File: config.mk
export PLATFORM = ihp-sg13g2
export DESIGN_NAME = inst_fetch_flat
export DESIGN_NICKNAME = d
export VERILOG_FILES = /design/src/rtl/inst_fetch_if.sv /design/src/rtl/inst_fetch.sv /design/src/flat_wrapper.sv
export SDC_FILE = /design/constraint.sdc
export NUM_CORES = 1
export LEC_CHECK = 0
export BUFFER_PORTS_ARGS = -buffer_cell sg13g2_buf_2
export CORE_UTILIZATION = 25
export CTS_BUF_LIST = sg13g2_buf_4
export DETAILED_ROUTE_END_ITERATION = 8
export GPL_TIMING_DRIVEN = 0
export SETUP_SLACK_MARGIN = 0.02
export SYNTH_ARGS = -nofsm -noshare
export SYNTH_HDL_FRONTEND = slang
export SYNTH_SLANG_ARGS = --single-unit
File: constraint.sdc
create_clock -name clk -period 1.4 [get_ports clk]
set_input_delay 0.21 -clock clk [delete_from_list [all_inputs] [get_ports clk]]
set_output_delay 0.21 -clock clk [all_outputs]
set_load 0.03 [all_outputs]
File: src/rtl/inst_fetch_if.sv
// Fetch-stage bus: instruction RAM request/response plus the fetch->decode handshake.
// master = fetch stage, slave = RAM/decode side.
`ifndef INST_RAM_WIDTH
`define INST_RAM_WIDTH 12
`endif
`ifndef PROG_TYPE_WIDTH
`define PROG_TYPE_WIDTH 2
`endif

interface inst_fetch_if #(
  parameter int ADDR_W = `INST_RAM_WIDTH
) ();
  logic [`PROG_TYPE_WIDTH-1:0] ram_prog_type;
  logic                        re;
  logic [ADDR_W-1:0]           read_addr;
  logic [31:0]                 read_data;
  logic                        read_finished;
  logic [31:0]                 inst;
  logic [ADDR_W-1:0]           inst_pc;
  logic                        inst_valid;
  logic                        inst_ready;

  modport master (
    output ram_prog_type, re, read_addr, inst, inst_pc, inst_valid,
    input  read_data, read_finished, inst_ready
  );

  modport slave (
    input  ram_prog_type, re, read_addr, inst, inst_pc, inst_valid,
    output read_data, read_finished, inst_ready
  );
endinterface

File: src/rtl/inst_fetch.sv
// Instruction fetch stage: PC, RAM read request, valid/ready delivery to decode.
// Optional halt-on-0x00000073 behaviour is enabled with `define FETCH_HALT_EN.
`ifndef INST_RAM_WIDTH
`define INST_RAM_WIDTH 12
`endif
`ifndef PROG_TYPE_WIDTH
`define PROG_TYPE_WIDTH 2
`endif

module inst_fetch #(
  parameter int                ADDR_W   = `INST_RAM_WIDTH,
  parameter logic [ADDR_W-1:0] RESET_PC = '0
) (
  input  logic                        clk,
  input  logic                        clr,
  input  logic                        run,
  input  logic [`PROG_TYPE_WIDTH-1:0] prog_type,
  input  logic                        redirect_valid,
  input  logic [ADDR_W-1:0]           redirect_pc,
  output logic                        halted,
  inst_fetch_if.master                bus
);

  typedef enum logic [1:0] {IDLE, REQ, VALID} state_t;

  state_t                        state_q, state_d;
  logic [ADDR_W-1:0]             pc_q, pc_d;
  logic [ADDR_W-1:0]             inst_pc_q, inst_pc_d;
  logic [31:0]                   inst_q, inst_d;
  logic                          re_q, re_d;
  logic                          inst_valid_q, inst_valid_d;
  logic [`PROG_TYPE_WIDTH-1:0]   ram_prog_type_q, ram_prog_type_d;
  logic                          prog_switch;
  logic                          halt_hit;
  logic                          halted_q;

  assign prog_switch = (prog_type != ram_prog_type_q);

`ifdef FETCH_HALT_EN
  localparam logic [31:0] HALT_WORD = 32'h0000_0073;
  logic halted_d;

  assign halt_hit = (state_q == VALID) && bus.inst_ready && (inst_q == HALT_WORD);

  always_comb begin
    halted_d = halted_q;
    if (prog_switch || redirect_valid)
      halted_d = 1'b0;
    else if (halt_hit)
      halted_d = 1'b1;
  end
`else
  assign halt_hit = 1'b0;
  assign halted_q = 1'b0;
`endif

  // Flushes (program switch, redirect) override whatever the FSM was doing,
  // including a read completing or an instruction being accepted that cycle.
  always_comb begin
    state_d         = state_q;
    pc_d            = pc_q;
    inst_d          = inst_q;
    inst_pc_d       = inst_pc_q;
    ram_prog_type_d = ram_prog_type_q;

    if (prog_switch) begin
      ram_prog_type_d = prog_type;
      pc_d            = RESET_PC;
      state_d         = IDLE;
    end else if (redirect_valid) begin
      pc_d    = redirect_pc & ~ADDR_W'(3);
      state_d = IDLE;
    end else begin
      unique case (state_q)
        IDLE: begin
          if (run && !halted_q)
            state_d = REQ;
        end
        REQ: begin
          if (bus.read_finished) begin
            inst_d    = bus.read_data;
            inst_pc_d = pc_q;
            state_d   = VALID;
          end
        end
        VALID: begin
          if (bus.inst_ready) begin
            if (halt_hit) begin
              state_d = IDLE;
            end else begin
              pc_d    = pc_q + ADDR_W'(4);
              state_d = run ? REQ : IDLE;
            end
          end
        end
        default: state_d = IDLE;
      endcase
    end

    re_d         = (state_d == REQ);
    inst_valid_d = (state_d == VALID);
  end

  always_ff @(posedge clk or posedge clr) begin
    if (clr) begin
      state_q         <= IDLE;
      pc_q            <= RESET_PC;
      inst_q          <= '0;
      inst_pc_q       <= '0;
      re_q            <= 1'b0;
      inst_valid_q    <= 1'b0;
      ram_prog_type_q <= '0;
`ifdef FETCH_HALT_EN
      halted_q        <= 1'b0;
`endif
    end else begin
      state_q         <= state_d;
      pc_q            <= pc_d;
      inst_q          <= inst_d;
      inst_pc_q       <= inst_pc_d;
      re_q            <= re_d;
      inst_valid_q    <= inst_valid_d;
      ram_prog_type_q <= ram_prog_type_d;
`ifdef FETCH_HALT_EN
      halted_q        <= halted_d;
`endif
    end
  end

  assign bus.re            = re_q;
  assign bus.read_addr     = pc_q;
  assign bus.inst          = inst_q;
  assign bus.inst_pc       = inst_pc_q;
  assign bus.inst_valid    = inst_valid_q;
  assign bus.ram_prog_type = ram_prog_type_q;
  assign halted            = halted_q;

endmodule

File: src/flat_wrapper.sv
// flat-port wrapper written by rule: the top's interface ports become plain ports
module inst_fetch_flat 
#(
  parameter int                ADDR_W   = `INST_RAM_WIDTH,
  parameter logic [ADDR_W-1:0] RESET_PC = '0
)
  (clk, clr, run, prog_type, redirect_valid, redirect_pc, halted, bus_ram_prog_type, bus_re, bus_read_addr, bus_inst, bus_inst_pc, bus_inst_valid, bus_read_data, bus_read_finished, bus_inst_ready);
  inst_fetch_if #(.ADDR_W(ADDR_W)) bus_i ();
  input  logic clk;
  input  logic clr;
  input  logic run;
  input  logic [`PROG_TYPE_WIDTH-1:0] prog_type;
  input  logic redirect_valid;
  input  logic [ADDR_W-1:0] redirect_pc;
  output logic halted;
  output wire logic [$bits(bus_i.ram_prog_type)-1:0] bus_ram_prog_type;
  output wire logic [$bits(bus_i.re)-1:0] bus_re;
  output wire logic [$bits(bus_i.read_addr)-1:0] bus_read_addr;
  output wire logic [$bits(bus_i.inst)-1:0] bus_inst;
  output wire logic [$bits(bus_i.inst_pc)-1:0] bus_inst_pc;
  output wire logic [$bits(bus_i.inst_valid)-1:0] bus_inst_valid;
  input wire logic [$bits(bus_i.read_data)-1:0] bus_read_data;
  input wire logic [$bits(bus_i.read_finished)-1:0] bus_read_finished;
  input wire logic [$bits(bus_i.inst_ready)-1:0] bus_inst_ready;
  assign bus_ram_prog_type = bus_i.ram_prog_type;
  assign bus_re = bus_i.re;
  assign bus_read_addr = bus_i.read_addr;
  assign bus_inst = bus_i.inst;
  assign bus_inst_pc = bus_i.inst_pc;
  assign bus_inst_valid = bus_i.inst_valid;
  assign bus_i.read_data = bus_read_data;
  assign bus_i.read_finished = bus_read_finished;
  assign bus_i.inst_ready = bus_inst_ready;
  inst_fetch #(.ADDR_W(ADDR_W), .RESET_PC(RESET_PC)) u_core (.clk(clk), .clr(clr), .run(run), .prog_type(prog_type), .redirect_valid(redirect_valid), .redirect_pc(redirect_pc), .halted(halted), .bus(bus_i));
endmodule
[Word level (Yosys, flattened, before mapping)]
Index checks and enable logic that the tools add are counted.
Operators by class
  add/subtract/negate cells: 1
  equality and inequality tests: 5
  muxes and demuxes: 11
  bitwise logic cells: 2
  reduce and logical (&&, ||, !) cells: 5
Operators by type and width (number)
  $mux 12: 4
  $add 12x3->12 const B: 1
  $mux 2: 5
  $pmux 2 s3: 1
  $reduce_bool 3->1: 2
  $eq 2x1->1 const B: 2
  $eq 2x2->1 const B: 2
  $reduce_and 4->1: 1
  $logic_not 2->1: 1
  $ne 2x2->1: 1
  $not 1->1: 2
  $reduce_and 2->1: 1
  $mux 1: 1
Storage, ports and cells
  register bits after elaboration: 62
  output and inout bits: 61

[Longest topological paths before layout]
Gate-level depths: netlist of run 1.
  word-level depth: 6
  gate-level depth with buffers: 6

[Worst setup path before layout of run 1]
Ideal clock, no wire load.
  kind: register to register
  start point: reg u_core.ram_prog_type_q[0] (netlist: u_core.bus.ram_prog_type[0])
  end point: reg u_core.inst_pc_q[7] (netlist: u_core.bus.inst_pc[7])
  setup time: 123 ps
  data arrival time: 993 ps
  path slack: 284 ps
  stages on the path, launching flop included: 7
  path buffers: 2
  cells stage by stage: dfrbpq_1 xnor2_1 and2_1 and4_1 buf_8 buf_16 mux2_1
Between the ends
  longest elaborated chain between the ends: 3
Ends and longest elaborated chain
  start: declaration: line inst_fetch.sv:32  | logic [`PROG_TYPE_WIDTH-1:0] ram_prog_type_q, ram_prog_type_d;
  start signal: assignment: line inst_fetch.sv:123  | ram_prog_type_q <= ram_prog_type_d;
  $ne 2x2->1: line inst_fetch.sv:37  | assign prog_switch = (prog_type != ram_prog_type_q);
  $not 1->1 (no line)
  $reduce_and 4->1 (no line)
  end signal: assignment: line inst_fetch.sv:120  | inst_pc_q <= inst_pc_d;
  end: declaration: line inst_fetch.sv:28  | logic [ADDR_W-1:0] inst_pc_q, inst_pc_d;
Every way passes these cells.
A chain may end at the register's enable or synchronous reset.

[Worst setup path after layout of run 1]
  start point: reg u_core.state_q[0]
  end point: reg u_core.inst_q[2] (netlist: u_core.bus.inst[2])
Between the ends
  longest elaborated chain between the ends: 2
Ends and longest elaborated chain
  start: declaration: line inst_fetch.sv:26  | state_t state_q, state_d;
  start signal: assignment: line inst_fetch.sv:117  | state_q <= state_d;
  $eq 2x1->1: line inst_fetch.sv:74  | unique case (state_q)
  $reduce_and 4->1 (no line)
  end signal: assignment: line inst_fetch.sv:119  | inst_q <= inst_d;
  end: declaration: line inst_fetch.sv:29  | logic [31:0] inst_q, inst_d;
Every way passes these cells.

==> results of run 1 <==
-- flip-flops by register name (all words and copies together) (netlist names) --
| name | count |
|---|---|
| u_core.bus.inst | 32 |
| u_core.bus.inst_pc | 10 |
| u_core.bus.inst_valid | 1 |
| u_core.bus.ram_prog_type | 2 |
| u_core.bus.read_addr | 10 |
| u_core.state_q | 1 |
-- worst min-delay path by stage --
stage / slack, ns / depth (start not counted) / startpoint / end
3_3_place_gp: 0.31 / 1 / u_core.bus.inst[18]$_DFFE_PP0P_ / u_core.bus.inst[18]$_DFFE_PP0P_
3_5_place_dp: 0.31 / 1 / u_core.bus.inst[27]$_DFFE_PP0P_ / u_core.bus.inst[27]$_DFFE_PP0P_
2_1_floorplan: 0.27 / 1 / redirect_valid / u_core.bus.inst_valid$_DFF_PP0_
6_report: 0.12 / 2 / redirect_valid / u_core.bus.inst_valid$_DFF_PP0_
5_1_grt: 0.1 / 2 / redirect_valid / u_core.state_q[0]$_DFF_PP0_
4_1_cts: 0.11 / 2 / redirect_valid / u_core.bus.inst_valid$_DFF_PP0_
-- kinds of logic (layout without fill, tap and decap cells) --
family                 count (synthesis)  in the layout
other                                  1              5
buffers and inverters                 21            151
AND/OR/NAND/NOR                       30             30
XOR/XNOR                              11             11
AO/OA/AOI/OAI                         22             22
flip-flops                            56             56
multiplexers                          42             42
-- layer usage --
layer | global-route usage, % | routed length [µm] | vias to the layer above
Metal1 | - | - | 941
Metal2 | 12.0 | 5490 | 808
Metal3 | 8.27 | 4770 | 17
Metal4 | 0.0320 | 63 | 0
Metal5 | 0 | 0 | -
-- synth_stat cells (all sizes together) --
cell	n	area, µm²
nand4	2	21.8
and4	1	14.5
nand2b	4	36.3
a21oi	11	99.8
and2	1	9.07
a22oi	1	10.8
nand2	3	21.8
buf	16	285
nor4	4	43.5
tielo	1	7.26
nor3	4	36.3
inv	5	27.2
and3	1	12.7
o21ai	10	90.7
nand3	3	27.2
dfrbpq	56	2740
xnor2	11	160
or3	1	12.7
mux2	42	762
nand3b	1	12.7
nor2b	2	18.1
nor2	3	21.8
-- cell type report --
cell class                 instances  area share [%]
tie                                5           0.635
timing repair buffer             121            18.8
inverter                           5           0.508
sequential                        56            48.0
clock buffer                       9            2.29
buffer                            16            4.99
multi-input combinational        105            24.7
-- power by group through the flow --
stage | sequential (µW) | clock, µW | combinational [µW]
3_3_place_gp | 2470 | 0 | 495
5_1_grt | 2450 | 658 | 541
4_1_cts | 2440 | 607 | 513
3_5_place_dp | 2470 | 0 | 513
6_report | 2440 | 581 | 506
2_1_floorplan | 2610 | 0 | 142
-- cell usage in the layout, fill, tap and decap left out --
master	count
buf_2	109
dfrbpq_1	56
mux2_1	42
buf_1	23
xnor2_1	11
a21oi_1	11
o21ai_1	10
buf_4	9
tielo	5
inv_1	4
nand2b_1	4
nor4_1	4
nor3_1	4
buf_16	4
nand2_1	3
nand3_1	3
nor2_1	3
nand4_1	2
nor2b_1	2
and2_1	1
nand3b_1	1
or3_1	1
and3_1	1
and4_1	1
buf_8	1
a22oi_1	1
inv_2	1
-- through the flow --
step / instances / worst slack [ns] / util (%) / power [µW]
floorplan: 187 / 0.284 / - / 2750
global placement: 292 / 0.202 / 30.9 / 2960
detailed placement: 308 / -0.0527 / 31.6 / 2980
CTS: 317 / 0.0229 / 32.3 / 3560
global route: 317 / 0.0218 / 32.4 / 3650
finish: 317 / 0.125 / 32.4 / 3520
-- what timing repair did --
item | in CTS | in global routing
cloned | 0 | 0
setup endpoints to repair | 2 | 24
pin swaps | 0 | 0
gates resized for setup | 1 | 3
-- worst max-delay path, stage by stage (launching register included) --
cell,delay (ns)
dfrbpq_1,0.26
nor2b_1,0.16
and4_1,0.20
buf_8,0.11
buf_16,0.08
buf_2,0.15
mux2_1,0.19
==> results_dict.tcl, run 1 <==
set metrics [dict create \
    outcome "finished, final reports clean" \
    muxShareOfSynthArea_pct 17.0 \
    area.growth.synth_to_final_pct 27.7 \
    finalCriticalPeriod_ns 1.28 \
    cp-start-kind "register" \
    dp_hpwl_mm 8.29 \
    clock_skew_ns 0.00522 \
    ir_drop_uv 5380 \
    p_leak_uw 0.779 \
    seqPwrFrac_pct 69.2 \
    crit_end "u_core.bus.inst[2]$_DFFE_PP0P_" \
    setup_tns_ns 0 \
    drc 0 \
    drv_fanout 0 \
    dr.pass1.iters 4 \
    grt_usage_pct 4.97 \
    grt_max_degree 9 \
    timing.hold.ws_ns 0.118 \
    rr_endpoint "u_core.bus.inst[2]$_DFFE_PP0P_" \
    synthCells 183 \
    critPathMaxFanout 8 \
    tightest_slew_ns 0.267 \
    cts_tree "built" \
    power_frac_clock_pct 16.5 \
    path_clk_slew_ns 0.05 \
    ctsHoldBuffers 0 \
    die_area_um2 28500 \
    sw_frac_of_total_pct 19.8 \
    via_count 1766 \
    required_ns 1.52 \
    multi_input_area_um2 1410 \
    r2r-start "u_core.state_q[0]$_DFF_PP0_" \
    drive_gt1_share_pct 39.1 \
    cts_max_path_buffers 2 \
    register_area_um2 2740 \
    synth_comb_area_leader "multiplexers" \
    io_pins 113 \
    r2r_slack_ns 0.12 \
    cts_setup_buffers 0 \
    maxCapViolCount 0 \
    rsz0062_at_grt "false" \
    synth_cell_types 24 \
    routabilityCongestion 0.526 \
    fin_area_um2 5710 \
    synth_compound_area_share_pct 4.50 \
    crit_start "u_core.state_q[0]$_DFF_PP0_" \
    p_sw_uw 697 \
    yosysWarnings 1 \
    io_buffer_count 105 \
    synth-seq-cells 56 \
    synthSimpleGateAreaFrac_pct 6.45 \
    cp-end-kind "register" \
    taps 0 \
    power_frac_comb_pct 14.4 \
    die_w_um 169 \
    ys_seq_area_share_pct 61.3 \
    p_int_uw 2820 \
    post_drt_wl_per_cell_um 32.5 \
    powerDensity_nw_per_um2 617 \
    drt_iter0_markers 62 \
    ant_nets 0 \
    avgSynthCellArea_um2 24.4 \
    synth_area_um2 4470 \
    synth_xor_area_share_pct 3.57 \
    antenna_found_initial 0 \
    cts-htree-levels 3 \
    max_freq_ghz 0.784 \
    diodes 0 \
    fill_cells 1152 \
    via_per_inst 5.57 \
    hold_class "input pin to register" \
    die_h_um 169 \
    hold_viol 0 \
    layout.nets 371 \
    criticalPathCategory "register to register" \
    start_util_pct 25.3 \
    r2r_cells 6 \
    grt-ovfl-total 0 \
    routed_wl_mm 10.3 \
    grt_pass1_vias 1994 \
    finalMaxSlewViolations 0 \
    fin_crit_sh_pct 91.1 \
    crit_arrival_ns 1.40 \
    cts_made_buffers 9 \
    cts_root_buffer "buf_4" \
    maxSlewHeadroom_pct 89.4 \
    clock_latency_ns 0.24 \
    setup_viol 0 \
    numClockSinks 56 \
    grt_pass1_wl_mm 15.2 \
    fp.coreArea_um2 17700 \
    placed_area_um2 5570 \
    rows 35 \
]
No activity file was read; power rests on OpenSTA's default activity.
==> run 2: changes to the inputs <==
- CELL_PAD_IN_SITES_DETAIL_PLACEMENT: unset -> 1
- CELL_PAD_IN_SITES_GLOBAL_PLACEMENT: unset -> 1
- PLACE_DENSITY: unset -> 0.64
- clock period: 1.4 -> 1.2 ns (I/O delays scaled with it)
==> run 2 against run 1 <==
Against the previous run:
- global-route usage increased by 0.20 points
- clock-buffer cell count unchanged
- setup slack got worse by 0.040 ns
- sequential cell count unchanged
- wire length increased by 3.2%
- combinational power increased by 20%
- cell count increased by 3.5%
- critical path type unchanged
- largest power group unchanged
- highest routed layer unchanged
==> results_dict.tcl, run 2 (synthesis gave the netlist of run 1 again) <==
set metrics [dict create \
    register_area_um2 2750 \
    drv_fanout 0 \
    pre_cts_ws_ns -0.233 \
    rr_endpoint "u_core.bus.inst[17]$_DFFE_PP0P_" \
    drt_iter0_markers 92 \
    diodes 0 \
    maxSlewHeadroom_pct 90.0 \
    finalMaxSlewViolations 0 \
    drc 0 \
    cts_root_buffer "buf_4" \
    rsz0062_at_grt "false" \
    tightest_slew_ns 0.250 \
    dp_hpwl_mm 8.51 \
    finalWorstSetupSlack_ns 0.0844 \
    max_freq_ghz 0.896 \
    antenna_found_initial 0 \
    r2r-start "u_core.bus.ram_prog_type[1]$_DFFE_PP0P_" \
    via_count 1789 \
    area.growth.synth_to_final_pct 31.8 \
    ir_drop_uv 4140 \
    die_area_um2 28500 \
    start_util_pct 25.3 \
    cts_made_buffers 9 \
    routed_wl_mm 10.6 \
    r2r_cells 7 \
    cts_max_path_buffers 2 \
    hold_class "input pin to register" \
    cp-start-kind "register" \
    hold_viol 0 \
    cp-end-kind "register" \
    cts_tree "built" \
    critPathMaxFanout 8 \
    min_path_cells 2 \
    crit_end "u_core.bus.inst[17]$_DFFE_PP0P_" \
    final_cell_mix "buf_2, dfrbpq_1, mux2_1" \
    ctsHoldBuffers 0 \
    cts-htree-levels 3 \
    clock_skew_ns 0.00362 \
    largest_reg_flops 32 \
    power_uw 4140 \
    routabilityCongestion 0.533 \
    rows 35 \
    drive_gt1_share_pct 39.3 \
    ant_nets 0 \
    multi_input_area_um2 1410 \
    layout.nets 382 \
    die_w_um 169 \
    final_common_cell "buf_2" \
    crit_arrival_ns 1.24 \
    fin_crit_sh_pct 93.0 \
    grt_pass1_vias 2037 \
    fp.coreArea_um2 17700 \
    final_core_util_pct 33.4 \
    criticalPathCategory "register to register" \
    via_per_inst 5.45 \
    grt_pass1_wl_mm 15.9 \
    clock_latency_ns 0.24 \
    setup_viol 0 \
    die_h_um 169 \
    powerDensity_nw_per_um2 702 \
    crit_start "u_core.bus.ram_prog_type[1]$_DFFE_PP0P_" \
    path_clk_slew_ns 0.05 \
    grt-ovfl-total 0 \
    grt_max_degree 9 \
    r2r_slack_ns 0.08 \
    taps 0 \
    finalCriticalPeriod_ns 1.12 \
    io_pins 113 \
    maxCapViolCount 0 \
    grt_usage_pct 5.17 \
    io_buffer_count 105 \
    fill_cells 1234 \
    dr.pass1.iters 4 \
    required_ns 1.32 \
    outcome "finished, final reports clean" \
    numClockSinks 56 \
    post_drt_wl_per_cell_um 32.4 \
    p_leak_uw 0.746 \
]
## run 2: cell count changes in the layout (fill, tap and decap cells not counted)
cell	before	now
buf_1	23	31
dfrbpq_2	0	2
buf_16	4	5
buf_8	1	5
dfrbpq_1	56	54
buf_2	109	107
## run 2: how the worst min path moves through the flow
| stage | end | from | slack, ns |
|---|---|---|---|
| after floorplan | u_core.bus.inst_valid$_DFF_PP0_ | redirect_valid | 0.24 |
| after global placement | u_core.bus.inst[14]$_DFFE_PP0P_ | u_core.bus.inst[14]$_DFFE_PP0P_ | 0.31 |
| after detailed placement | u_core.bus.inst_pc[3]$_DFFE_PP0P_ | u_core.bus.inst_pc[3]$_DFFE_PP0P_ | 0.31 |
| after CTS | u_core.bus.ram_prog_type[1]$_DFFE_PP0P_ | prog_type[1] | 0.07 |
| after global routing | u_core.bus.ram_prog_type[0]$_DFFE_PP0P_ | prog_type[0] | 0.06 |
| final | u_core.bus.ram_prog_type[1]$_DFFE_PP0P_ | prog_type[1] | 0.09 |
## run 2: repair_timing
item	4_1_cts	5_1_grt
setup endpoints to repair	32	39
setup buffers	6	5
resized for setup	14	4
pin swaps	1	4
## run 2: metal layers
metal | vias to the layer above | wire length, µm | global-route usage [%]
Metal5 | - | 0 | 0
Metal2 | 814 | 5870 | 13.0
Metal3 | 10 | 4740 | 8.18
Metal1 | 965 | - | -
Metal4 | 0 | 29 | 0
## run 2: metrics by stage
step           std cells  cell area, µm²  hold WS (ns)  setup TNS [ns]
2_1_floorplan        187            4510         0.239               0
3_3_place_gp         292            5460         0.308               0
3_5_place_dp         308            5570         0.310           -7.26
4_1_cts              323            5820        0.0718               0
5_1_grt              328            5890        0.0587               0
6_report             328            5890        0.0891               0
## run 2: area by class of cell
| cell class | count | share of cell area (%) |
|---|---|---|
| clock buffers | 9 | 2.22 |
| inverters | 5 | 0.492 |
| flip-flops and latches | 56 | 46.6 |
| plain buffers | 16 | 4.83 |
| tie cells | 5 | 0.616 |
| multi-input cells | 105 | 23.9 |
| repair buffers | 132 | 21.3 |
## run 2: report_power, final
part | internal [µW] | total [µW] | switching [µW]
clock network | 278 | 690 | 411
registers | 2770 | 2850 | 75.7
logic | 261 | 607 | 346
total | 3310 | 4140 | 833
## run 2: critical path: stages (launching register included)
cell	delay [ns]
dfrbpq_1	0.20
xnor2_1	0.10
and2_1	0.11
and4_1	0.15
buf_8	0.11
buf_16	0.08
buf_8	0.08
mux2_1	0.16
==> run 3: changes to the inputs <==
- ABC_AREA: unset -> 1
- PLACE_DENSITY: 0.64 -> 0.66
==> run 3 against run 2 <==
Against the previous run:
- register-to-register slack worse by 0.03 ns
- setup slack lost 0.028 ns
- die area decreased by 0.42%
- via count up 10%
- clock skew about the same
- sequential cell count unchanged
- clock power decreased by 0.9%
- critical path depth up 1
- sequential share of layout area decreased by 0.86 points
- critical path type unchanged
==> results_dict.tcl, run 3 <==
set metrics [dict create \
    outcome "finished, final reports clean" \
    crit_arrival_ns 1.26 \
    synth_commonest_cells "dfrbpq_1, mux2_1, o21ai_1" \
    cts_tree "built" \
    max_freq_ghz 0.874 \
    cts_root_buffer "buf_4" \
    final_cell_mix "buf_2, dfrbpq_1, mux2_1" \
    tightest_slew_ns 0.265 \
    finalMaxSlewViolations 0 \
    criticalPathCategory "register to register" \
    synth_xor_area_share_pct 0.978 \
    die_h_um 168 \
    fin_cells 367 \
    io_buffer_count 105 \
    ys_seq_area_share_pct 61.6 \
    synth_compound_area_share_pct 6.85 \
    maxSlewHeadroom_pct 89.4 \
    p_leak_uw 0.695 \
    r2r_slack_ns 0.06 \
    rsz0062_at_grt "true" \
    route.metal4.wl_um 2 \
    synth_flop_cell "dfrbpq_1" \
    dp_hpwl_mm 8.74 \
    multi_input_area_um2 1430 \
    path_cells "xnor2_1 > nand2_2 > nor2_2 > nand4_1 > buf_4 > buf_8 > buf_16 > mux2_1" \
    path_clk_slew_ns 0.05 \
    fin_area_um2 6020 \
    setup_tns_ns 0 \
    routabilityCongestion 0.507 \
    die_w_um 168 \
    cp-start-kind "register" \
    drc 0 \
    routed_wl_mm 10.9 \
    placed_area_um2 5560 \
    dpl.cell_count 343 \
    register_area_um2 2750 \
    hold_class "input pin to register" \
    grt-ovfl-total 0 \
    grt_pass1_vias 2256 \
    fp.coreArea_um2 17100 \
    fin_crit_sh_pct 95.3 \
    power_uw 4080 \
    io_pins 113 \
    grt_usage_pct 5.20 \
    cts_max_path_buffers 2 \
    required_ns 1.32 \
    layout.nets 421 \
    synth_area_um2 4450 \
    drt_iter0_markers 23 \
    synthCells 217 \
    dr.pass1.iters 4 \
    antenna_found_initial 0 \
    ant_nets 0 \
    ys_top_cells_by_area "dfrbpq_1, mux2_1, o21ai_1, nand2_1, inv_1" \
    yosysWarnings 1 \
    rows 34 \
    hold_viol 0 \
    synth.top_cell.area_share_pct 61.6 \
    path_buf_inv 3 \
    die_area_um2 28400 \
    setup_viol 0 \
    synth_comb_area_leader "multiplexers" \
    via_count 1974 \
    taps 0 \
    netlist.top_cell.by_area "dfrbpq_1" \
    clock_skew_ns 0.00389 \
    post_drt_wl_per_cell_um 29.7 \
    fill_cells 1214 \
    muxShareOfSynthArea_pct 13.0 \
    metal2Wirelength_mm 5.87 \
    synth.most_common_cell "dfrbpq_1" \
    cts-htree-levels 3 \
    cts_made_buffers 9 \
    ctsHoldBuffers 0 \
    wl_metal3_mm 5.04 \
    grt_pass1_wl_mm 16.2 \
    critPathMaxFanout 8 \
    synth_cell_types 24 \
    numClockSinks 56 \
    largest_reg_flops 32 \
    synth-seq-cells 56 \
    drive_gt1_share_pct 39.8 \
    final_common_cell "buf_2" \
    cp_slowest_cell "dfrbpq_2" \
    powerDensity_nw_per_um2 678 \
    ir_drop_uv 9380 \
    top_layer "Metal4" \
    drv_fanout 0 \
    clock_latency_ns 0.23 \
    finalCriticalPeriod_ns 1.14 \
    area.growth.synth_to_final_pct 35.2 \
    maxCapViolCount 0 \
    start_util_pct 26.0 \
    synthSimpleGateAreaFrac_pct 11.1 \
    avgSynthCellArea_um2 20.5 \
    crit_family "buffers and inverters" \
    via_per_inst 5.38 \
    grt_max_degree 9 \
    diodes 0 \
    max_stage_delay_ns 0.20 \
    cp-end-kind "register" \
]
[run 3: path summary, 6_finish.rpt]
kind / start / to / cells past startpoint
setup / recovery: u_core.bus.ram_prog_type[0]$_DFFE_PP0P_ / u_core.bus.inst[22]$_DFFE_PP0P_ / 8
min in group asynchronous: clr / u_core.bus.read_addr[9]$_DFFE_PP0P_ / 3
setup reg to reg: u_core.bus.ram_prog_type[0]$_DFFE_PP0P_ / u_core.bus.inst[22]$_DFFE_PP0P_ / 8
max in group asynchronous: clr / u_core.bus.inst[29]$_DFFE_PP0P_ / 5
hold reg to reg: u_core.bus.inst_pc[8]$_DFFE_PP0P_ / u_core.bus.inst_pc[8]$_DFFE_PP0P_ / 2
hold / removal: prog_type[1] / u_core.bus.ram_prog_type[1]$_DFFE_PP0P_ / 2
[run 3: layer usage]
layer,track usage [%],up-vias
Metal5,0,-
Metal4,0,0
Metal3,8.69,2
Metal2,12.5,914
Metal1,-,1058
[run 3: worst register-to-register path: stages, from the launching register on]
cell and delay [ns]:
dfrbpq_2 0.20, xnor2_1 0.09, nand2_2 0.07, nor2_2 0.11, nand4_1 0.12, buf_4 0.14
buf_8 0.09, buf_16 0.08, mux2_1 0.13
[run 3: area by class of cell]
class	instances	area share [%]
plain buffers	15	3.04
tie cells	5	0.603
repair buffers	137	22.8
inverters	20	1.90
flip-flops and latches	56	45.7
clock buffers	9	2.17
multi-input cells	125	23.8
[run 3: power by group]
part / switching [µW] / internal [µW]
sequential: 62.8 / 2750
combinational: 348 / 239
clock: 406 / 278
total: 816 / 3260
[run 3: stage by stage]
step           hold WS [ns]  worst slack (ns)  utilization (%)
3_5_place_dp          0.282            -0.221             32.5
2_1_floorplan         0.261            0.0460                -
3_3_place_gp          0.280           -0.0139             31.8
6_report             0.0960            0.0560             35.2
4_1_cts              0.0814           -0.0156             34.7
5_1_grt              0.0679           -0.0461             35.2
[run 3: kinds of logic after synthesis]
family | after synthesis
buffers and inverters | 35
AO/OA/AOI/OAI | 33
other | 1
flip-flops | 56
XOR/XNOR | 3
AND/OR/NAND/NOR | 57
multiplexers | 32
[run 3: timing repair]
action | 4_1_cts | 5_1_grt
pin swaps | 6 | 7
setup endpoints to repair | 41 | 51
resized for setup | 19 | 11
setup buffers | 10 | 5
